<file path="src/rtl/traffic_phase_timer.sv">
// Four-phase two-way traffic sequencer with a per-second countdown of the current phase.
// Optional night flashing-yellow mode is compiled in with `define NIGHT_FLASH_EN.
module traffic_phase_timer #(
  parameter int TICK_DIV = 50_000_000,
  parameter int GREEN_S  = 30,
  parameter int YELLOW_S = 3
) (
  input  logic       clk,
  input  logic       rst,
  input  logic       en,
  input  logic       night,
  output logic [2:0] ns_light,
  output logic [2:0] ew_light,
  output logic [7:0] count_out,
  output logic [1:0] phase,
  output logic       sec_pulse
);

  generate
    if (TICK_DIV < 2 || GREEN_S < 1 || GREEN_S > 99 || YELLOW_S < 1 || YELLOW_S > 99) begin : g_bad_param
      $error("traffic_phase_timer: TICK_DIV must be >= 2, GREEN_S and YELLOW_S must be 1..99");
    end
  endgenerate

  localparam int              PW         = $clog2(TICK_DIV);
  localparam logic [PW-1:0]   PRE_MAX    = PW'(TICK_DIV - 1);
  localparam logic [7:0]      GREEN_CNT  = 8'(GREEN_S);
  localparam logic [7:0]      YELLOW_CNT = 8'(YELLOW_S);

  localparam logic [2:0] LAMP_RED    = 3'b100;
  localparam logic [2:0] LAMP_YELLOW = 3'b010;
  localparam logic [2:0] LAMP_GREEN  = 3'b001;
  localparam logic [2:0] LAMP_OFF    = 3'b000;

`ifdef NIGHT_FLASH_EN
  // FLASH shares phase code 0 with NS_GO through the dropped top bit.
  typedef enum logic [2:0] {
    NS_GO = 3'd0, NS_SLOW = 3'd1, EW_GO = 3'd2, EW_SLOW = 3'd3, FLASH = 3'd4
  } state_t;
  logic flash_on;
`else
  typedef enum logic [1:0] {
    NS_GO = 2'd0, NS_SLOW = 2'd1, EW_GO = 2'd2, EW_SLOW = 2'd3
  } state_t;
  logic unused_night;
  assign unused_night = night;
`endif

  state_t        state;
  logic [PW-1:0] pre;

  assign sec_pulse = (pre == PRE_MAX) && en;
  assign phase     = state[1:0];

  // NOTE: every register below uses non-blocking assignment so all state
  // samples the same pre-edge values regardless of statement order.
  always_ff @(posedge clk) begin
    if (rst) begin
      pre       <= '0;
      state     <= NS_GO;
      count_out <= GREEN_CNT;
`ifdef NIGHT_FLASH_EN
      flash_on  <= 1'b0;
    end else if (night) begin
      if (state != FLASH) begin
        state     <= FLASH;
        pre       <= '0;
        count_out <= 8'd0;
        flash_on  <= 1'b1;
      end else if (en) begin
        pre <= (pre == PRE_MAX) ? '0 : pre + 1'b1;
        if (sec_pulse) flash_on <= ~flash_on;
      end
    end else if (state == FLASH) begin
      state     <= NS_GO;
      pre       <= '0;
      count_out <= GREEN_CNT;
      flash_on  <= 1'b0;
`endif
    end else if (en) begin
      pre <= (pre == PRE_MAX) ? '0 : pre + 1'b1;
      if (sec_pulse) begin
        // Advancing on 1 rather than 0 keeps 0 off the display in normal phases.
        if (count_out == 8'd1) begin
          unique case (state)
            NS_GO:   begin state <= NS_SLOW; count_out <= YELLOW_CNT; end
            NS_SLOW: begin state <= EW_GO;   count_out <= GREEN_CNT;  end
            EW_GO:   begin state <= EW_SLOW; count_out <= YELLOW_CNT; end
            default: begin state <= NS_GO;   count_out <= GREEN_CNT;  end
          endcase
        end else begin
          count_out <= count_out - 8'd1;
        end
      end
    end
  end

  always_comb begin
    ns_light = LAMP_RED;
    ew_light = LAMP_RED;
    case (state)
      NS_GO:   ns_light = LAMP_GREEN;
      NS_SLOW: ns_light = LAMP_YELLOW;
      EW_GO:   ew_light = LAMP_GREEN;
      EW_SLOW: ew_light = LAMP_YELLOW;
`ifdef NIGHT_FLASH_EN
      FLASH: begin
        ns_light = flash_on ? LAMP_YELLOW : LAMP_OFF;
        ew_light = flash_on ? LAMP_YELLOW : LAMP_OFF;
      end
`endif
      default: ;
    endcase
  end

endmodule

</file>
<file path="config.mk">
export PLATFORM = ihp-sg13g2
export DESIGN_NAME = traffic_phase_timer
export DESIGN_NICKNAME = d
export VERILOG_FILES = /design/src/rtl/traffic_phase_timer.sv
export SDC_FILE = /design/constraint.sdc
export NUM_CORES = 1
export LEC_CHECK = 0
export ABC_AREA = 1
export BUFFER_PORTS_ARGS = -buffer_cell sg13g2_buf_2
export CORE_MARGIN = 25
export CORE_UTILIZATION = 55
export CTS_BUF_LIST = sg13g2_buf_4 sg13g2_buf_8 sg13g2_buf_16
export CTS_CLUSTER_SIZE = 8
export DETAILED_ROUTE_END_ITERATION = 12
export PLACE_DENSITY = 0.77
export SLEW_MARGIN = 40
export SYNTH_ARGS = -nofsm -noshare
export SYNTH_HDL_FRONTEND = slang
export SYNTH_SLANG_ARGS = --single-unit
</file>
<file path="constraint.sdc">
create_clock -name clk -period 1.8 [get_ports clk]
set_clock_uncertainty 0.1 [all_clocks]
set_input_delay 0 -clock clk [delete_from_list [all_inputs] [get_ports clk]]
set_output_delay 0 -clock clk [all_outputs]
set_load 0.02 [all_outputs]
</file>
<file path="ihp-sg13g2_excerpts/config.mk">
# From ihp-sg13g2/config.mk (excerpt)
# A value set with ?= is a default, which the design's own settings replace.
export DONT_USE_CELLS += \
sg13g2_lgcp_1 \
sg13g2_sighold \
sg13g2_slgcp_1 \
sg13g2_dfrbp_2
export IO_PLACER_V ?= Metal2
export IO_PLACER_H ?= Metal3
export CORE_MARGIN ?= 17.5
export PLACE_DENSITY ?= 0.65
export MIN_ROUTING_LAYER    ?= Metal2
export MAX_ROUTING_LAYER    ?= Metal5
</file>
<file path="ihp-sg13g2_excerpts/tech.lef">
# From ihp-sg13g2/lef/sg13g2_tech.lef (excerpt)
LAYER Metal2
  TYPE ROUTING ;
  DIRECTION VERTICAL ;
  PITCH 0.48 ;
  WIDTH 0.20 ;
END Metal2
LAYER Metal3
  TYPE ROUTING ;
  DIRECTION HORIZONTAL ;
  PITCH 0.42 ;
  WIDTH 0.20 ;
END Metal3
LAYER Metal4
  TYPE ROUTING ;
  DIRECTION VERTICAL ;
  PITCH 0.48 ;
  WIDTH 0.20 ;
END Metal4
LAYER Metal5
  TYPE ROUTING ;
  DIRECTION HORIZONTAL ;
  PITCH 0.42 ;
  WIDTH 0.20 ;
END Metal5
# From ihp-sg13g2/lef/sg13g2_stdcell.lef (excerpt)
SITE CoreSite
  CLASS CORE ;
  SIZE 0.48 BY 3.78 ;
END CoreSite
</file>
<file path="ihp-sg13g2_excerpts/setRC.tcl">
# From ihp-sg13g2/setRC.tcl (excerpt)
# Resistance in kohm and capacitance in pF, per um of wire. Final timing uses extracted values instead.
set_layer_rc -layer Metal2 -resistance 2.53519E-03 -capacitance 1.69121E-04
set_layer_rc -layer Metal3 -resistance 1.54329E-03 -capacitance 1.82832E-04
set_layer_rc -layer Metal4 -resistance 6.31424E-04 -capacitance 1.66454E-04
set_layer_rc -layer Metal5 -resistance 6.84051E-04 -capacitance 8.57431E-05
set_wire_rc -signal -resistance 2.07259E-03 -capacitance 1.73072E-04
set_wire_rc -clock -resistance 2.48603E-03 -capacitance 1.44812E-04
</file>
<file path="ihp-sg13g2_excerpts/cells.lib">
/* Parts of the Liberty data used for synthesis and timing (excerpt, values as in the source). It
   holds, for a selection of cell families, the type with the most total area after synthesis of run
   1. Some cells of the worst setup path after layout of run 1 are included. Delay tables are given
   for some arcs of that path, cut to the rows and columns near its slews and loads. Other cells,
   attributes and tables are omitted. */
/* ihp-sg13g2/lib/sg13g2_stdcell_typ_1p20V_25C.lib */
library (sg13g2_stdcell_typ_1p20V_25C) {
  delay_model : table_lookup;
  capacitive_load_unit (1,pf);
  leakage_power_unit : "1pW";
  time_unit : "1ns";
  voltage_unit : "1V";
  nom_temperature : 25;
  nom_voltage : 1.2;
  operating_conditions (sg13g2_stdcell_typ_1p20V_25C) {
    process : 1;
    temperature : 25;
    voltage : 1.2;
  }
  lu_table_template (TIMING_DELAY_7x7ds1) {
    variable_1 : input_net_transition;
    variable_2 : total_output_net_capacitance;
  }
  cell (sg13g2_dfrbpq_1) {
    area : 48.9888;
    cell_leakage_power : 510.516;
    pin (Q) {
      direction : "output";
      function : "IQ";
      timing () {
        related_pin : "CLK";
        timing_sense : non_unate;
        timing_type : rising_edge;
        cell_rise (TIMING_DELAY_7x7ds1) {
          index_1 ("0.0186, 0.0966");
          index_2 ("0.001, 0.0234");
          values ( \
            "0.156312, 0.221556", \
            "0.193883, 0.259702" \
          );
        }
      }
    }
    pin (CLK) {
      direction : "input";
      capacitance : 0.00276968;
    }
    pin (D) {
      direction : "input";
      capacitance : 0.00141962;
    }
    pin (RESET_B) {
      direction : "input";
      capacitance : 0.00508666;
    }
    ff (IQ,IQN) {
      clear : "RESET_B'";
      clocked_on : "CLK";
      next_state : "D";
    }
  }
  cell (sg13g2_inv_1) {
    area : 5.4432;
    cell_leakage_power : 63.0032;
    pin (Y) {
      direction : "output";
      function : "!(A)";
    }
    pin (A) {
      direction : "input";
      capacitance : 0.00286745;
    }
  }
  cell (sg13g2_nand2_1) {
    area : 7.2576;
    cell_leakage_power : 81.2456;
    pin (Y) {
      direction : "output";
      function : "!(A*B)";
    }
    pin (A) {
      direction : "input";
      capacitance : 0.00288593;
    }
    pin (B) {
      direction : "input";
      capacitance : 0.00297812;
    }
  }
  cell (sg13g2_nand2_2) {
    area : 10.8864;
    pin (Y) {
      direction : "output";
      function : "!(A*B)";
      timing () {
        related_pin : "A";
        timing_sense : negative_unate;
        timing_type : combinational;
        cell_fall (TIMING_DELAY_7x7ds1) {
          index_1 ("0.174, 0.3294");
          index_2 ("0.001, 0.0468, 0.078");
          values ( \
            "0.0604594, 0.205843, 0.277278", \
            "0.0763355, 0.262417, 0.345925" \
          );
        }
      }
    }
    pin (A) {
      direction : "input";
      capacitance : 0.00559162;
    }
    pin (B) {
      direction : "input";
      capacitance : 0.00571313;
    }
  }
  cell (sg13g2_nand3_1) {
    area : 9.072;
    pin (Y) {
      direction : "output";
      function : "!(A*B*C)";
      timing () {
        related_pin : "A";
        timing_sense : negative_unate;
        timing_type : combinational;
        cell_fall (TIMING_DELAY_7x7ds1) {
          index_1 ("0.0186, 0.0966, 0.174");
          index_2 ("0.001, 0.0234");
          values ( \
            "0.0439296, 0.180243", \
            "0.0694206, 0.217081", \
            "0.0856332, 0.252329" \
          );
        }
      }
    }
    pin (A) {
      direction : "input";
      capacitance : 0.00287977;
    }
    pin (B) {
      direction : "input";
      capacitance : 0.00300949;
    }
    pin (C) {
      direction : "input";
      capacitance : 0.00297917;
    }
  }
  cell (sg13g2_nor2_1) {
    area : 7.2576;
    cell_leakage_power : 82.9235;
    pin (Y) {
      direction : "output";
      function : "!(A+B)";
    }
    pin (A) {
      direction : "input";
      capacitance : 0.00304068;
    }
    pin (B) {
      direction : "input";
      capacitance : 0.00291906;
    }
  }
  cell (sg13g2_nor2b_2) {
    area : 12.7008;
    pin (Y) {
      direction : "output";
      function : "!(A+!B_N)";
      timing () {
        related_pin : "A";
        timing_sense : negative_unate;
        timing_type : combinational;
        cell_rise (TIMING_DELAY_7x7ds1) {
          index_1 ("0.0186, 0.0966, 0.174");
          index_2 ("0.001, 0.0468");
          values ( \
            "0.0307219, 0.166918", \
            "0.0513053, 0.202243", \
            "0.0617032, 0.235822" \
          );
        }
      }
    }
    pin (A) {
      direction : "input";
      capacitance : 0.00567165;
    }
    pin (B_N) {
      direction : "input";
      capacitance : 0.00268047;
    }
  }
  cell (sg13g2_nor3_2) {
    area : 16.3296;
    pin (Y) {
      direction : "output";
      function : "!(A+B+C)";
      timing () {
        related_pin : "A";
        timing_sense : negative_unate;
        timing_type : combinational;
        cell_rise (TIMING_DELAY_7x7ds1) {
          index_1 ("0.0966, 0.174, 0.3294, 0.6408");
          index_2 ("0.001, 0.0468");
          values ( \
            "0.0948904, 0.301871", \
            "0.109775, 0.323608", \
            "0.128533, 0.362803", \
            "0.149125, 0.428172" \
          );
        }
      }
      timing () {
        related_pin : "B";
        timing_sense : negative_unate;
        timing_type : combinational;
        cell_rise (TIMING_DELAY_7x7ds1) {
          index_1 ("0.0966, 0.174");
          index_2 ("0.001, 0.0468, 0.078");
          values ( \
            "0.0892436, 0.298488, 0.43628", \
            "0.103805, 0.324675, 0.46273" \
          );
        }
      }
    }
    pin (A) {
      direction : "input";
      capacitance : 0.00575969;
    }
    pin (B) {
      direction : "input";
      capacitance : 0.0057518;
    }
    pin (C) {
      direction : "input";
      capacitance : 0.00557185;
    }
  }
}
</file>
; Word-level counts from Yosys, hierarchy flattened
; Index checks and enable logic that the tools add are counted.
[classes]
addsub = 2
eq_ne = 5
muxes = 6
n_reduce_logical = 5
[op_table]
columns = op, n
row1 = $add 26x1->26 const B, 1
row2 = $eq 26x26->1 const B, 1
row3 = $mux 26, 1
row4 = $pmux 3 s2, 2
row5 = $eq 8x1->1 const B, 1
row6 = $mux 8, 1
row7 = $sub 8x1->8 const B, 1
row8 = $pmux 2 s3, 1
row9 = $mux 5, 1
row10 = $eq 2x2->1 const B, 2
row11 = $reduce_and 3->1, 1
row12 = $eq 2x1->1 const B, 1
row13 = $logic_not 2->1, 1
row14 = $reduce_and 2->1, 1
row15 = $reduce_or 2->1, 1
row16 = $logic_and 1x1->1, 1
[totals]
ff_bits = 36
in_bits = 4
out_inout_bits = 17
wordCells = 21

; Longest topological paths before layout
; Gate-level depths: netlist of run 1.
[logic_depth]
ltp_word = 4
mapped_depth = 11
mapped_depth_nobuf = 11

; Worst setup path before layout of run 1
; No wires, ideal clock.
[synth_path]
path_type = reg2reg
from = register pre[0]
to = register pre[25]
setup_time_ns = 0.120
arrival_ns = 1.359
setup_slack_ns = 0.221
stages_incl_launch_ff = 12
path_cell_list = dfrbpq_1 -> nand2_2 -> nor2_2 -> nand3_1 -> nor3_2 -> nand3_1 -> nor3_2 -> nand3_1 -> nor3_2 -> nand2_2 -> nand2b_2 -> nor2b_2
[synth_between]
elab_chain_len = 2
[synth_rtl]
columns = item, line
row1 = from (decl), 50  ; logic [PW-1:0] pre;
row2 = from (signal assigned), 81  ; pre <= (pre == PRE_MAX) ? '0 : pre + 1'b1;
row3 = $add 26x1->26 or $eq 26x26->1 (tied branches), 81
row4 = $mux 26 *, 81
; Mark *: on every way between the ends. The rest lies on a longest branch, timed or not.
; A chain may end at the register's enable or synchronous reset.

; Final worst setup path of run 1
[layout_path]
from = register pre[5]
to = register pre[25]
; Same word-level chain as after synthesis.

; Cells and area after synthesis of run 1, for the excerpt's cell types
[synth_cells_by_type]
columns = cell_type, n, total_area_um2
row1 = dfrbpq_1, 36, 1763.6
row2 = nor2_1, 36, 261.3
row3 = inv_1, 45, 244.9
row4 = nand2_1, 25, 181.4
row5 = nand3_1, 14, 127.0
row6 = nor3_2, 5, 81.6
row7 = nand2_2, 4, 43.5
row8 = nor2b_2, 3, 38.1
row9 = other types (15), 70, 674.9
row10 = total, 238, 3416.5

; Slew, load and delay along the final worst setup path of run 1
; With extracted wires. A load is pins plus wire; the timer also models wire resistance, so a delay can differ from the table's value at that load.
[layout_path_start]
path_type = reg2reg
launch_clock_arrival_ns = 0.2203
[layout_path_arcs]
columns = cell_type, pins, edge_in_out, wire_delay_in_ns, input_transition_ns, load_cap_pF, cell_delay_ns, t_out_ns
row1 = dfrbpq_1, CLK->Q, rise->rise, 0.0000, 0.0407, 0.0160, 0.2105, 0.4308
row2 = nand2_2, B->Y, rise->fall, 0.0002, 0.0730, 0.0065, 0.0633, 0.4943
row3 = nor2b_2, A->Y, fall->rise, 0.0000, 0.0406, 0.0096, 0.0629, 0.5572
row4 = nand3_1, B->Y, rise->fall, 0.0001, 0.0588, 0.0148, 0.1528, 0.7101
row5 = nor3_2, B->Y, fall->rise, 0.0001, 0.1433, 0.0103, 0.1420, 0.8523
row6 = nand3_1, A->Y, rise->fall, 0.0001, 0.1085, 0.0106, 0.1367, 0.9890
row7 = nor3_2, C->Y, fall->rise, 0.0001, 0.1179, 0.0069, 0.1014, 1.0906
row8 = nand3_1, A->Y, rise->fall, 0.0000, 0.0919, 0.0193, 0.1881, 1.2786
row9 = nor3_2, A->Y, fall->rise, 0.0003, 0.1825, 0.0260, 0.2276, 1.5065
row10 = nand2_2, A->Y, rise->fall, 0.0006, 0.1968, 0.0103, 0.0934, 1.6005
row11 = nand2b_2, B->Y, fall->rise, 0.0001, 0.0685, 0.0032, 0.0360, 1.6366
row12 = nor2b_2, B_N->Y, rise->rise, 0.0000, 0.0268, 0.0028, 0.0879, 1.7245
[layout_capture]
arrival_ns = 1.7246
required_ns = 1.8046
setup_slack_ns = 0.0801

==> flow_metrics.py, run 1 <==
metrics = {
    "logic_synthesis": {
        "synth_comb_area_leader": "simple AND/OR/NAND/NOR gates",
        "synth_compound_area_share_pct": 6.16,
        "synthCells": 238,
        "yosys-top-cells-area": "dfrbpq_1 (52%), nor2_1 (7.6%), inv_1 (7.2%), nor3_1 (5.8%), nand2_1 (5.3%)",
        "avgSynthCellArea_um2": 14.4,
        "synth_cell_types": 23,
        "muxShareOfSynthArea_pct": 0,
        "synth_area_um2": 3420,
        "synthSimpleGateAreaFrac_pct": 33.4,
        "yosysSeqAreaShare_pct": 51.6,
        "yosys_warnings": 1,
        "synth_top_area_share_pct": 51.6,
        "synthXorXnorAreaFrac_pct": 0.850,
        "synth_seq_cells": 36,
        "yosysTopAreaCell": "dfrbpq_1",
    },
    "place": {
        "portBuffers": 19,
        "placed_cell_area_um2": 3880,
        "gp_congestion": 0.498,
        "dp_hpwl_mm": 4.47,
        "post-place-ws_ns": 0.0999,
    },
    "routing": {
        "dr.pass1.iters": 4,
        "post-route-drc-count": 0,
        "drt-total-wl_mm": 5.67,
        "vias_per_cell": 5.15,
        "antenna_left": 0,
        "routedWlPerCell_um": 17.7,
        "via_count": 1649,
        "drt_iter0_drc": 84,
    },
    "timing": {
        "min_period_ns": 1.72,
        "finalSetupTns_ns": 0,
        "fin_crit_sh_pct": 95.6,
        "maxSlewViolCount": 0,
        "timing.slew.headroom_pct": 92.1,
        "drv_fanout": 0,
        "fmax_ghz": 0.581,
        "final-setup-viol-count": 0,
        "hold_viol_final": 0,
        "tightest_slew_ns": 0.198,
        "fin_ws_ns": 0.0801,
    },
    "worst_setup_path": {
        "r2r_end": "pre[25]",
        "r2r_slack_ns": 0.08,
        "cp_slowest_cell": "nor3_2",
        "worst_setup_path_start_kind": "register",
        "arrival_ns": 1.72,
        "cp_slowest_stage_delay_ns": 0.23,
        "r2r_cells": 11,
        "crit_chain": "nand2_2 -> nor2b_2 -> nand3_1 -> nor3_2 -> nand3_1 -> nor3_2 -> nand3_1 -> nor3_2 -> nand2_2 -> nand2b_2 -> nor2b_2",
        "crit_type": "register to register",
        "worstSetupEndpointType": "register",
        "regToRegStartpoint": "pre[5]",
        "cp_max_fo": 4,
        "required_ns": 1.80,
    },
    "global_routing": {
        "grt_max_degree": 9,
        "grt_pass1_vias": 1662,
        "track_usage_pct": 5.12,
        "grt_overflow": 0,
        "antenna_found_initial": 0,
        "grt_pass1_wl_mm": 9.42,
    },
    "floorplan": {
        "rows": 20,
        "fp.dieArea_um2": 16600,
        "nWellTaps": 0,
        "start_util_pct": 57.8,
        "io_pins": 21,
        "core_um2": 5910,
        "die_y_um": 129,
        "die_w_um": 129,
    },
    "layout": {
        "final_core_util_pct": 69.8,
        "fin_nets": 322,
        "drive_gt1_share_pct": 13.4,
        "final_common_cell": "inv_1",
        "syn_to_final_growth_pct": 20.8,
        "fill_cells": 303,
        "antenna_cells": 0,
        "stdcell_area_um2": 4130,
        "final_cell_mix": "inv_1 (49), dfrbpq_1 (36), tiehi (36)",
    },
    "min_path": {
        "hold_start": "pre[6]",
        "min_to": "pre[6]",
        "holdPathStages": 2,
        "min_path_type": "register to register",
    },
    "clock_tree": {
        "clk_pin_slew_ns": 0.04,
        "cts-htree-levels": 3,
        "cts_tree": "built",
        "cts_sinks": 36,
        "clk_latency_ns": 0.22,
        "root_buffer": "buf_4",
        "cts_made_buffers": 9,
        "cts_max_path_buffers": 2,
    },
    "power": {
        "p_leak_nw": 124,
        "peakVddDrop_mv": 3.07,
        "p_per_area_nw_per_um2": 358,
    },
    "status": {
        "status": "finished, final reports clean",
    },
    "job": {
        "maxCapViolations": 0,
    },
}
-- metal layers --
metal	track usage [%]	routed length (µm)	part of all wire [%]	vias to the layer above
Metal2	13.3	3050	54	699
Metal5	0	34	0.60	-
Metal4	0	149	2.6	2
Metal3	7.86	2440	43	28
Metal1	-	-	-	920
-- Yosys cell counts --
| master | instances |
|---|---|
| a22oi_1 | 1 |
| dfrbpq_1 | 36 |
| nand3b_1 | 1 |
| a21oi_1 | 13 |
| nand3_1 | 14 |
| and3_1 | 2 |
| nor3_1 | 22 |
| xnor2_1 | 2 |
| nand2b_1 | 3 |
| nor2b_2 | 3 |
| nand2_1 | 25 |
| buf_1 | 3 |
| inv_1 | 45 |
| nand4_1 | 4 |
| nor2_2 | 1 |
| nor3_2 | 5 |
| nor4_1 | 5 |
| nand2b_2 | 1 |
| o21ai_1 | 9 |
| nand2_2 | 4 |
| tiehi | 1 |
| nor2b_1 | 2 |
| nor2_1 | 36 |
-- cells by family (layout without fill, tap and decap cells) --
group	count (synthesis)	count (layout)
other	1	36
AND/OR/NAND/NOR	128	128
XOR/XNOR	2	2
flip-flops	36	36
buffers and inverters	48	95
AO/OA/AOI/OAI	23	23
-- worst max-delay path, delay by kind of cell (launching register included) --
family           cells  cell delay [ns]
and+or+nand+nor     11             1.29
DFF                  1             0.21
-- power by group --
group	total, mW	switching, mW	internal (mW)
combinational	0.0313	0.0232	0.00804
sequential	1.07	0.00167	1.07
clock	0.371	0.181	0.190
total	1.48	0.206	1.27
-- sequential cells by signal, indices dropped and copies added (netlist names) --
signal     flops
count_out      8
phase          2
pre           26
-- worst max path at each step --
stage	endpoint	depth (start not counted)	from
final	pre[25]	11	pre[5]
after global routing	pre[23]	11	pre[2]
after CTS	pre[25]	11	pre[5]
after detailed placement	pre[25]	11	pre[5]
after global placement	pre[25]	11	pre[0]
after floorplan	pre[25]	11	pre[0]
-- per-stage QoR --
stage	hold WS, ns	total power, mW	std cells
2_1_floorplan	0.0154	1.10	273
3_3_place_gp	0.140	1.11	297
3_5_place_dp	0.139	1.11	297
4_1_cts	0.212	1.48	312
5_1_grt	0.230	1.53	320
6_report	0.210	1.48	320
-- timing repair --
item	in CTS	in global routing
endpoints found under the setup margin	0	5
setup buffers	0	8
gates resized for setup	0	1
hold buffers	2	0
hold endpoints to repair	7	0
-- layout make-up --
cell class | instances | area (µm²) | area share, %
Clock buffer | 9 | 131 | 3.17
Timing Repair Buffer | 37 | 321 | 7.78
Inverter | 45 | 245 | 5.94
Clock inverter | 4 | 21.8 | 0.528
Sequential cell | 36 | 1760 | 42.7
Tie cell | 36 | 261 | 6.33
Multi-Input combinational cell | 153 | 1380 | 33.5
Power figures use the tool's default switching activity.
==> inputs of run 2 (changes only) <==
--- a/config.mk
+++ b/config.mk
@@ -5,8 +5,9 @@
 export SDC_FILE = /design/constraint.sdc
 export NUM_CORES = 1
 export LEC_CHECK = 0
-export ABC_AREA = 1
+export ABC_AREA = 0
 export BUFFER_PORTS_ARGS = -buffer_cell sg13g2_buf_2
+export CAP_MARGIN = 20
 export CORE_MARGIN = 25
 export CORE_UTILIZATION = 55
 export CTS_BUF_LIST = sg13g2_buf_4 sg13g2_buf_8 sg13g2_buf_16
==> flow_metrics.py, run 2 <==
metrics = {
    "place": {
        "gp_congestion": 0.478,
        "placed_cell_area_um2": 3870,
        "portBuffers": 19,
        "dp_hpwl_mm": 3.92,
    },
    "routing": {
        "post-route-drc-count": 0,
        "drt_iter0_drc": 68,
        "antenna_left": 0,
        "via_count": 1472,
        "dr.pass1.iters": 4,
        "drt-metal2-wl_mm": 2.98,
        "wl_metal4_um": 142,
        "vias_per_cell": 5.20,
        "routedWlPerCell_um": 18.4,
        "drt-total-wl_mm": 5.21,
        "dr_wl_metal3_mm": 2.09,
    },
    "worst_setup_path": {
        "r2r_slack_ns": 0.23,
        "worst_setup_path_start_kind": "register",
        "arrival_ns": 1.50,
        "cp_max_fo": 8,
        "worstSetupEndpointType": "primary output",
        "r2r_end": "phase[1]",
        "crit_type": "register to primary output",
        "path_buf_inv": 5,
        "crit_cells": 8,
        "startpoint": "pre[0]",
        "cp_slowest_stage_delay_ns": 0.23,
        "required_ns": 1.70,
        "r2r_cells": 9,
        "cp_top_family": "buffers and inverters",
        "crit_top_cell": "buf_2",
        "crit_chain": "nand4_1 -> buf_2 -> nor3_2 -> nand4_1 -> buf_2 -> buf_1 -> inv_1 -> buf_2",
        "cp_slowest_cell": "dfrbpq_1",
        "crit_end": "sec_pulse",
        "regToRegStartpoint": "pre[0]",
    },
    "timing": {
        "fin_crit_sh_pct": 89.2,
        "final-setup-viol-count": 0,
        "timing.slew.headroom_pct": 86.7,
        "drv_fanout": 0,
        "min_period_ns": 1.60,
        "tightest_slew_ns": 0.333,
        "finalSetupTns_ns": 0,
        "maxSlewViolCount": 0,
        "rsz0062_at_grt": "no",
        "fmax_ghz": 0.623,
        "hold_viol_final": 0,
    },
    "logic_synthesis": {
        "synthCells": 205,
        "synthXorXnorAreaFrac_pct": 10.6,
        "yosys_warnings": 1,
        "synthSimpleGateAreaFrac_pct": 28.0,
        "yosysSeqAreaShare_pct": 51.7,
        "synth_top_area_share_pct": 51.7,
        "synth_seq_cells": 36,
        "synth_comb_area_leader": "simple AND/OR/NAND/NOR gates",
        "yosys-top-cells-area": "dfrbpq_1 (52%), nor2_1 (7.9%), xor2_1 (7.7%), nand4_1 (3.8%), nand2_1 (3.0%)",
        "synth_area_um2": 3410,
        "yosysTopAreaCell": "dfrbpq_1",
        "ys_top_cells_by_count": "nor2_1 (37), dfrbpq_1 (36), xor2_1 (18), nand2_1 (14), nand4_1 (12)",
        "avgSynthCellArea_um2": 16.6,
        "synth_compound_area_share_pct": 4.26,
        "synth_cell_types": 25,
        "synthFlopType": "dfrbpq_1",
        "muxShareOfSynthArea_pct": 1.60,
        "synth_most_common_cell": "nor2_1",
    },
    "floorplan": {
        "io_pins": 21,
        "core_um2": 5910,
        "rows": 20,
        "start_util_pct": 57.6,
        "nWellTaps": 0,
        "fp.dieArea_um2": 16600,
        "die_w_um": 129,
        "die_y_um": 129,
    },
    "power": {
        "peakVddDrop_mv": 2.03,
        "p_leak_nw": 130,
        "p_per_area_nw_per_um2": 361,
        "total_power_mw": 1.48,
    },
    "layout": {
        "top_register": "pre",
        "largest_reg_flops": 26,
        "drive_gt1_share_pct": 11.7,
        "fin_nets": 285,
        "final_cell_mix": "nor2_1 (37), dfrbpq_1 (36), tiehi (36)",
        "stdcell_area_um2": 4090,
        "final_common_cell": "nor2_1",
        "syn_to_final_growth_pct": 20.0,
        "antenna_cells": 0,
    },
    "clock_tree": {
        "clk_pin_slew_ns": 0.04,
        "clk_latency_ns": 0.22,
        "cts_tree": "built",
        "root_buffer": "buf_4",
        "cts_max_path_buffers": 2,
        "cts-htree-levels": 3,
        "cts_made_buffers": 9,
        "cts_sinks": 36,
    },
    "global_routing": {
        "antenna_found_initial": 0,
        "grt_pass1_vias": 1434,
        "track_usage_pct": 4.73,
        "grt_pass1_wl_mm": 8.49,
        "grt_overflow": 0,
        "grt_max_degree": 9,
    },
    "job": {
        "maxCapViolations": 0,
    },
    "status": {
        "status": "finished, final reports clean",
    },
    "min_path": {
        "min_path_type": "register to register",
    },
}
[run 2: cell types whose count changed in the layout (fill, tap and decap cells not counted), sizes merged, moves of 6 or more]
cell   change
a21oi      -6
and2       +7
inv       -35
nand2     -15
nand3      -6
nand4      +8
nor3      -19
xor2      +18
[run 2: per-layer routing]
metal   GRT usage (%)  vias up  part of all wire (%)
Metal5              0        -                     0
Metal4              0        0                   2.7
Metal3           6.74       27                    40
Metal2           12.9      614                    57
Metal1              -      831                     -
[run 2: power breakdown]
group / internal [mW] / switching [mW] / total (mW)
registers: 1.07 / 0.00286 / 1.08
logic: 0.0109 / 0.0215 / 0.0325
clock network: 0.190 / 0.181 / 0.371
[run 2: cell type report]
| cell class | count | area (µm²) |
|---|---|---|
| timing repair buffer | 38 | 341 |
| clock inverter | 4 | 21.8 |
| inverter | 10 | 54.4 |
| fill | 297 | 1820 |
| multi-input combinational | 150 | 1520 |
| tie | 36 | 261 |
| sequential | 36 | 1760 |
| clock buffer | 9 | 131 |
[run 2: through the flow]
stage | std cells | util, % | setup WS (ns) | hold slack, ns
after floorplan | 240 | - | 0.261 | 0.0143
after global placement | 265 | 65.5 | 0.251 | 0.121
after detailed placement | 265 | 65.5 | 0.185 | 0.117
after CTS | 281 | 68.9 | 0.112 | 0.240
after global routing | 283 | 69.2 | 0.0740 | 0.262
final | 283 | 69.2 | 0.195 | 0.235
[run 2: tightest hold or removal path, cell delays in order (launching register included)]
cell and delay, ns:
dfrbpq_1 0.19, xor2_1 0.08, nor2_1 0.03
[run 2: cell families (layout without fill, tap and decap cells)]
family | after synthesis | after routing
other | 1 | 36
flip-flops | 36 | 36
XOR/XNOR | 25 | 25
AO/OA/AOI/OAI | 16 | 16
buffers and inverters | 18 | 61
AND/OR/NAND/NOR | 106 | 106
multiplexers | 3 | 3
[run 2: worst min path at each step]
stage	start	end	slack, ns	depth (start not counted)
final	pre[6]	pre[6]	0.23	2
after global routing	pre[6]	pre[6]	0.26	2
after CTS	pre[6]	pre[6]	0.24	2
after detailed placement	en	pre[0]	0.12	3
after global placement	en	pre[0]	0.12	3
after floorplan	en	pre[0]	0.01	2
[run 2: repair_timing]
action,in CTS,in global routing
hold endpoints to repair,15,0
resized for setup,0,0
endpoints found under the setup margin,0,1
hold buffers,3,0
setup buffers,0,2
==> inputs of run 3 (changes only) <==
--- a/config.mk
+++ b/config.mk
@@ -7,12 +7,12 @@
 export LEC_CHECK = 0
 export ABC_AREA = 0
 export BUFFER_PORTS_ARGS = -buffer_cell sg13g2_buf_2
-export CAP_MARGIN = 20
 export CORE_MARGIN = 25
 export CORE_UTILIZATION = 55
 export CTS_BUF_LIST = sg13g2_buf_4 sg13g2_buf_8 sg13g2_buf_16
 export CTS_CLUSTER_SIZE = 8
 export DETAILED_ROUTE_END_ITERATION = 12
+export GPL_TIMING_DRIVEN = 0
 export PLACE_DENSITY = 0.77
 export SLEW_MARGIN = 40
 export SYNTH_ARGS = -nofsm -noshare
==> constraint.sdc (replaced) <==
create_clock -name clk -period 1.8 [get_ports clk]
set_clock_uncertainty 0.1 [all_clocks]
set_input_delay 0.09 -clock clk [delete_from_list [all_inputs] [get_ports clk]]
set_output_delay 0.09 -clock clk [all_outputs]
set_load 0.02 [all_outputs]
==> flow_metrics.py, run 3 (synthesis results as in run 2) <==
metrics = {
    "worst_setup_path": {
        "worstSetupEndpointType": "register",
        "r2r_slack_ns": 0.14,
        "cp_max_fo": 8,
        "crit_type": "register to register",
        "required_ns": 1.80,
        "worst_setup_path_start_kind": "register",
        "arrival_ns": 1.66,
    },
    "place": {
        "gp_congestion": 0.477,
        "portBuffers": 19,
        "dp_hpwl_mm": 3.98,
    },
    "floorplan": {
        "fp.dieArea_um2": 16600,
        "nWellTaps": 0,
        "start_util_pct": 57.6,
        "core_um2": 5910,
        "rows": 20,
        "die_w_um": 129,
        "io_pins": 21,
        "die_y_um": 129,
    },
    "clock_tree": {
        "cts_sinks": 36,
        "post_cts_resized": 0,
        "cts_max_path_buffers": 2,
        "clk_pin_slew_ns": 0.04,
        "cts_made_buffers": 9,
        "cts-htree-levels": 3,
        "root_buffer": "buf_4",
        "clk_latency_ns": 0.22,
        "cts_tree": "built",
    },
    "global_routing": {
        "grt_overflow": 0,
        "grt_max_degree": 9,
        "grt_pass1_wl_mm": 8.68,
        "track_usage_pct": 4.78,
        "grt_pass1_vias": 1514,
        "antenna_found_initial": 0,
    },
    "timing": {
        "tightest_slew_ns": 0.363,
        "finalSetupTns_ns": 0,
        "drv_fanout": 0,
        "timing.slew.headroom_pct": 85.5,
        "fin_crit_sh_pct": 92.1,
        "fmax_ghz": 0.603,
        "rsz0062_at_grt": "yes",
        "maxSlewViolCount": 0,
        "min_period_ns": 1.66,
        "hold_viol_final": 0,
        "final-setup-viol-count": 0,
        "whs_ns": 0.0300,
    },
    "job": {
        "maxCapViolations": 0,
    },
    "layout": {
        "antenna_cells": 0,
        "fin_nets": 285,
        "drive_gt1_share_pct": 11.7,
        "final_core_util_pct": 69.0,
        "syn_to_final_growth_pct": 19.6,
        "final_cell_mix": "nor2_1 (37), dfrbpq_1 (36), tiehi (36)",
        "top_register": "pre",
        "fill_cells": 280,
        "final_common_cell": "nor2_1",
        "largest_reg_flops": 26,
    },
    "routing": {
        "vias_per_cell": 5.18,
        "routedWlPerCell_um": 18.6,
        "dr.pass1.iters": 4,
        "drt-total-wl_mm": 5.25,
        "antenna_left": 0,
        "post-route-drc-count": 0,
        "wl_metal4_um": 86,
        "dr_wl_metal3_mm": 2.11,
        "drt-metal2-wl_mm": 3.05,
        "via_count": 1465,
        "drt_iter0_drc": 76,
    },
    "power": {
        "total_power_mw": 1.47,
        "peakVddDrop_mv": 2.16,
        "p_leak_nw": 134,
        "p_per_area_nw_per_um2": 362,
    },
    "status": {
        "status": "finished, final reports clean",
    },
    "min_path": {
        "min_path_type": "input port to register",
    },
}
==> run 3: cell count changes in the layout (fill, tap and decap cells not counted) <==
cell / previous run / this run
buf_1: 14 / 16
dlygate4sd3_1: 3 / 1
buf_2: 21 / 20
buf_4: 9 / 10
==> run 3: final cells by class <==
class | instances | area, µm² | share of cell area [%]
Clock buffer | 9 | 131 | 3.20
Clock inverter | 4 | 21.8 | 0.534
Multi-Input combinational cell | 150 | 1520 | 37.2
Sequential cell | 36 | 1760 | 43.2
Buffer | 8 | 65.3 | 1.60
Tie cell | 36 | 261 | 6.41
Timing Repair Buffer | 30 | 263 | 6.45
Inverter | 10 | 54.4 | 1.33
==> run 3: worst paths after layout <==
path / from / end / cells past startpoint
min: rst / count_out[7] / 3
max: pre[2] / count_out[5] / 8
min reg2reg: pre[4] / pre[4] / 2
max reg2reg: pre[2] / count_out[5] / 8
==> run 3: layer usage <==
metal   global-route usage (%)  vias to the layer above  share of wire (%)
Metal1                       -                      835                  -
Metal2                    12.4                      608                 58
Metal3                    7.29                       22                 40
Metal4                       0                        0                1.6
Metal5                       0                        -                  0
==> run 3: worst max-delay path: stages, from the launching register on <==
cell	delay (ns)
dfrbpq_1	0.20
nand4_1	0.18
nor3_2	0.23
nand4_1	0.15
buf_2	0.12
buf_4	0.08
buf_1	0.14
nor3_1	0.15
mux2_1	0.19
==> run 3: where the power goes <==
group / internal [mW] / switching (mW) / total, mW
Clock: 0.190 / 0.181 / 0.371
Combinational: 0.00780 / 0.0209 / 0.0287
Sequential: 1.07 / 0.00275 / 1.08
==> run 3: metrics by stage <==
step,setup WS [ns],area [µm²],instances
after floorplan,0.261,3660,240
after global placement,-0.00667,3840,259
after detailed placement,-0.156,3880,265
after CTS,0.00279,4060,280
after global routing,-0.0272,4080,283
final,0.142,4080,283
==> run 3: repair_timing <==
| item | 4_1_cts | 5_1_grt |
|---|---|---|
| setup endpoints to repair | 16 | 11 |
| gates cloned | 0 | 0 |
| pin swaps | 1 | 2 |
| hold buffers | 1 | 0 |
| endpoints found under the hold margin | 1 | 0 |
| setup buffers | 1 | 3 |
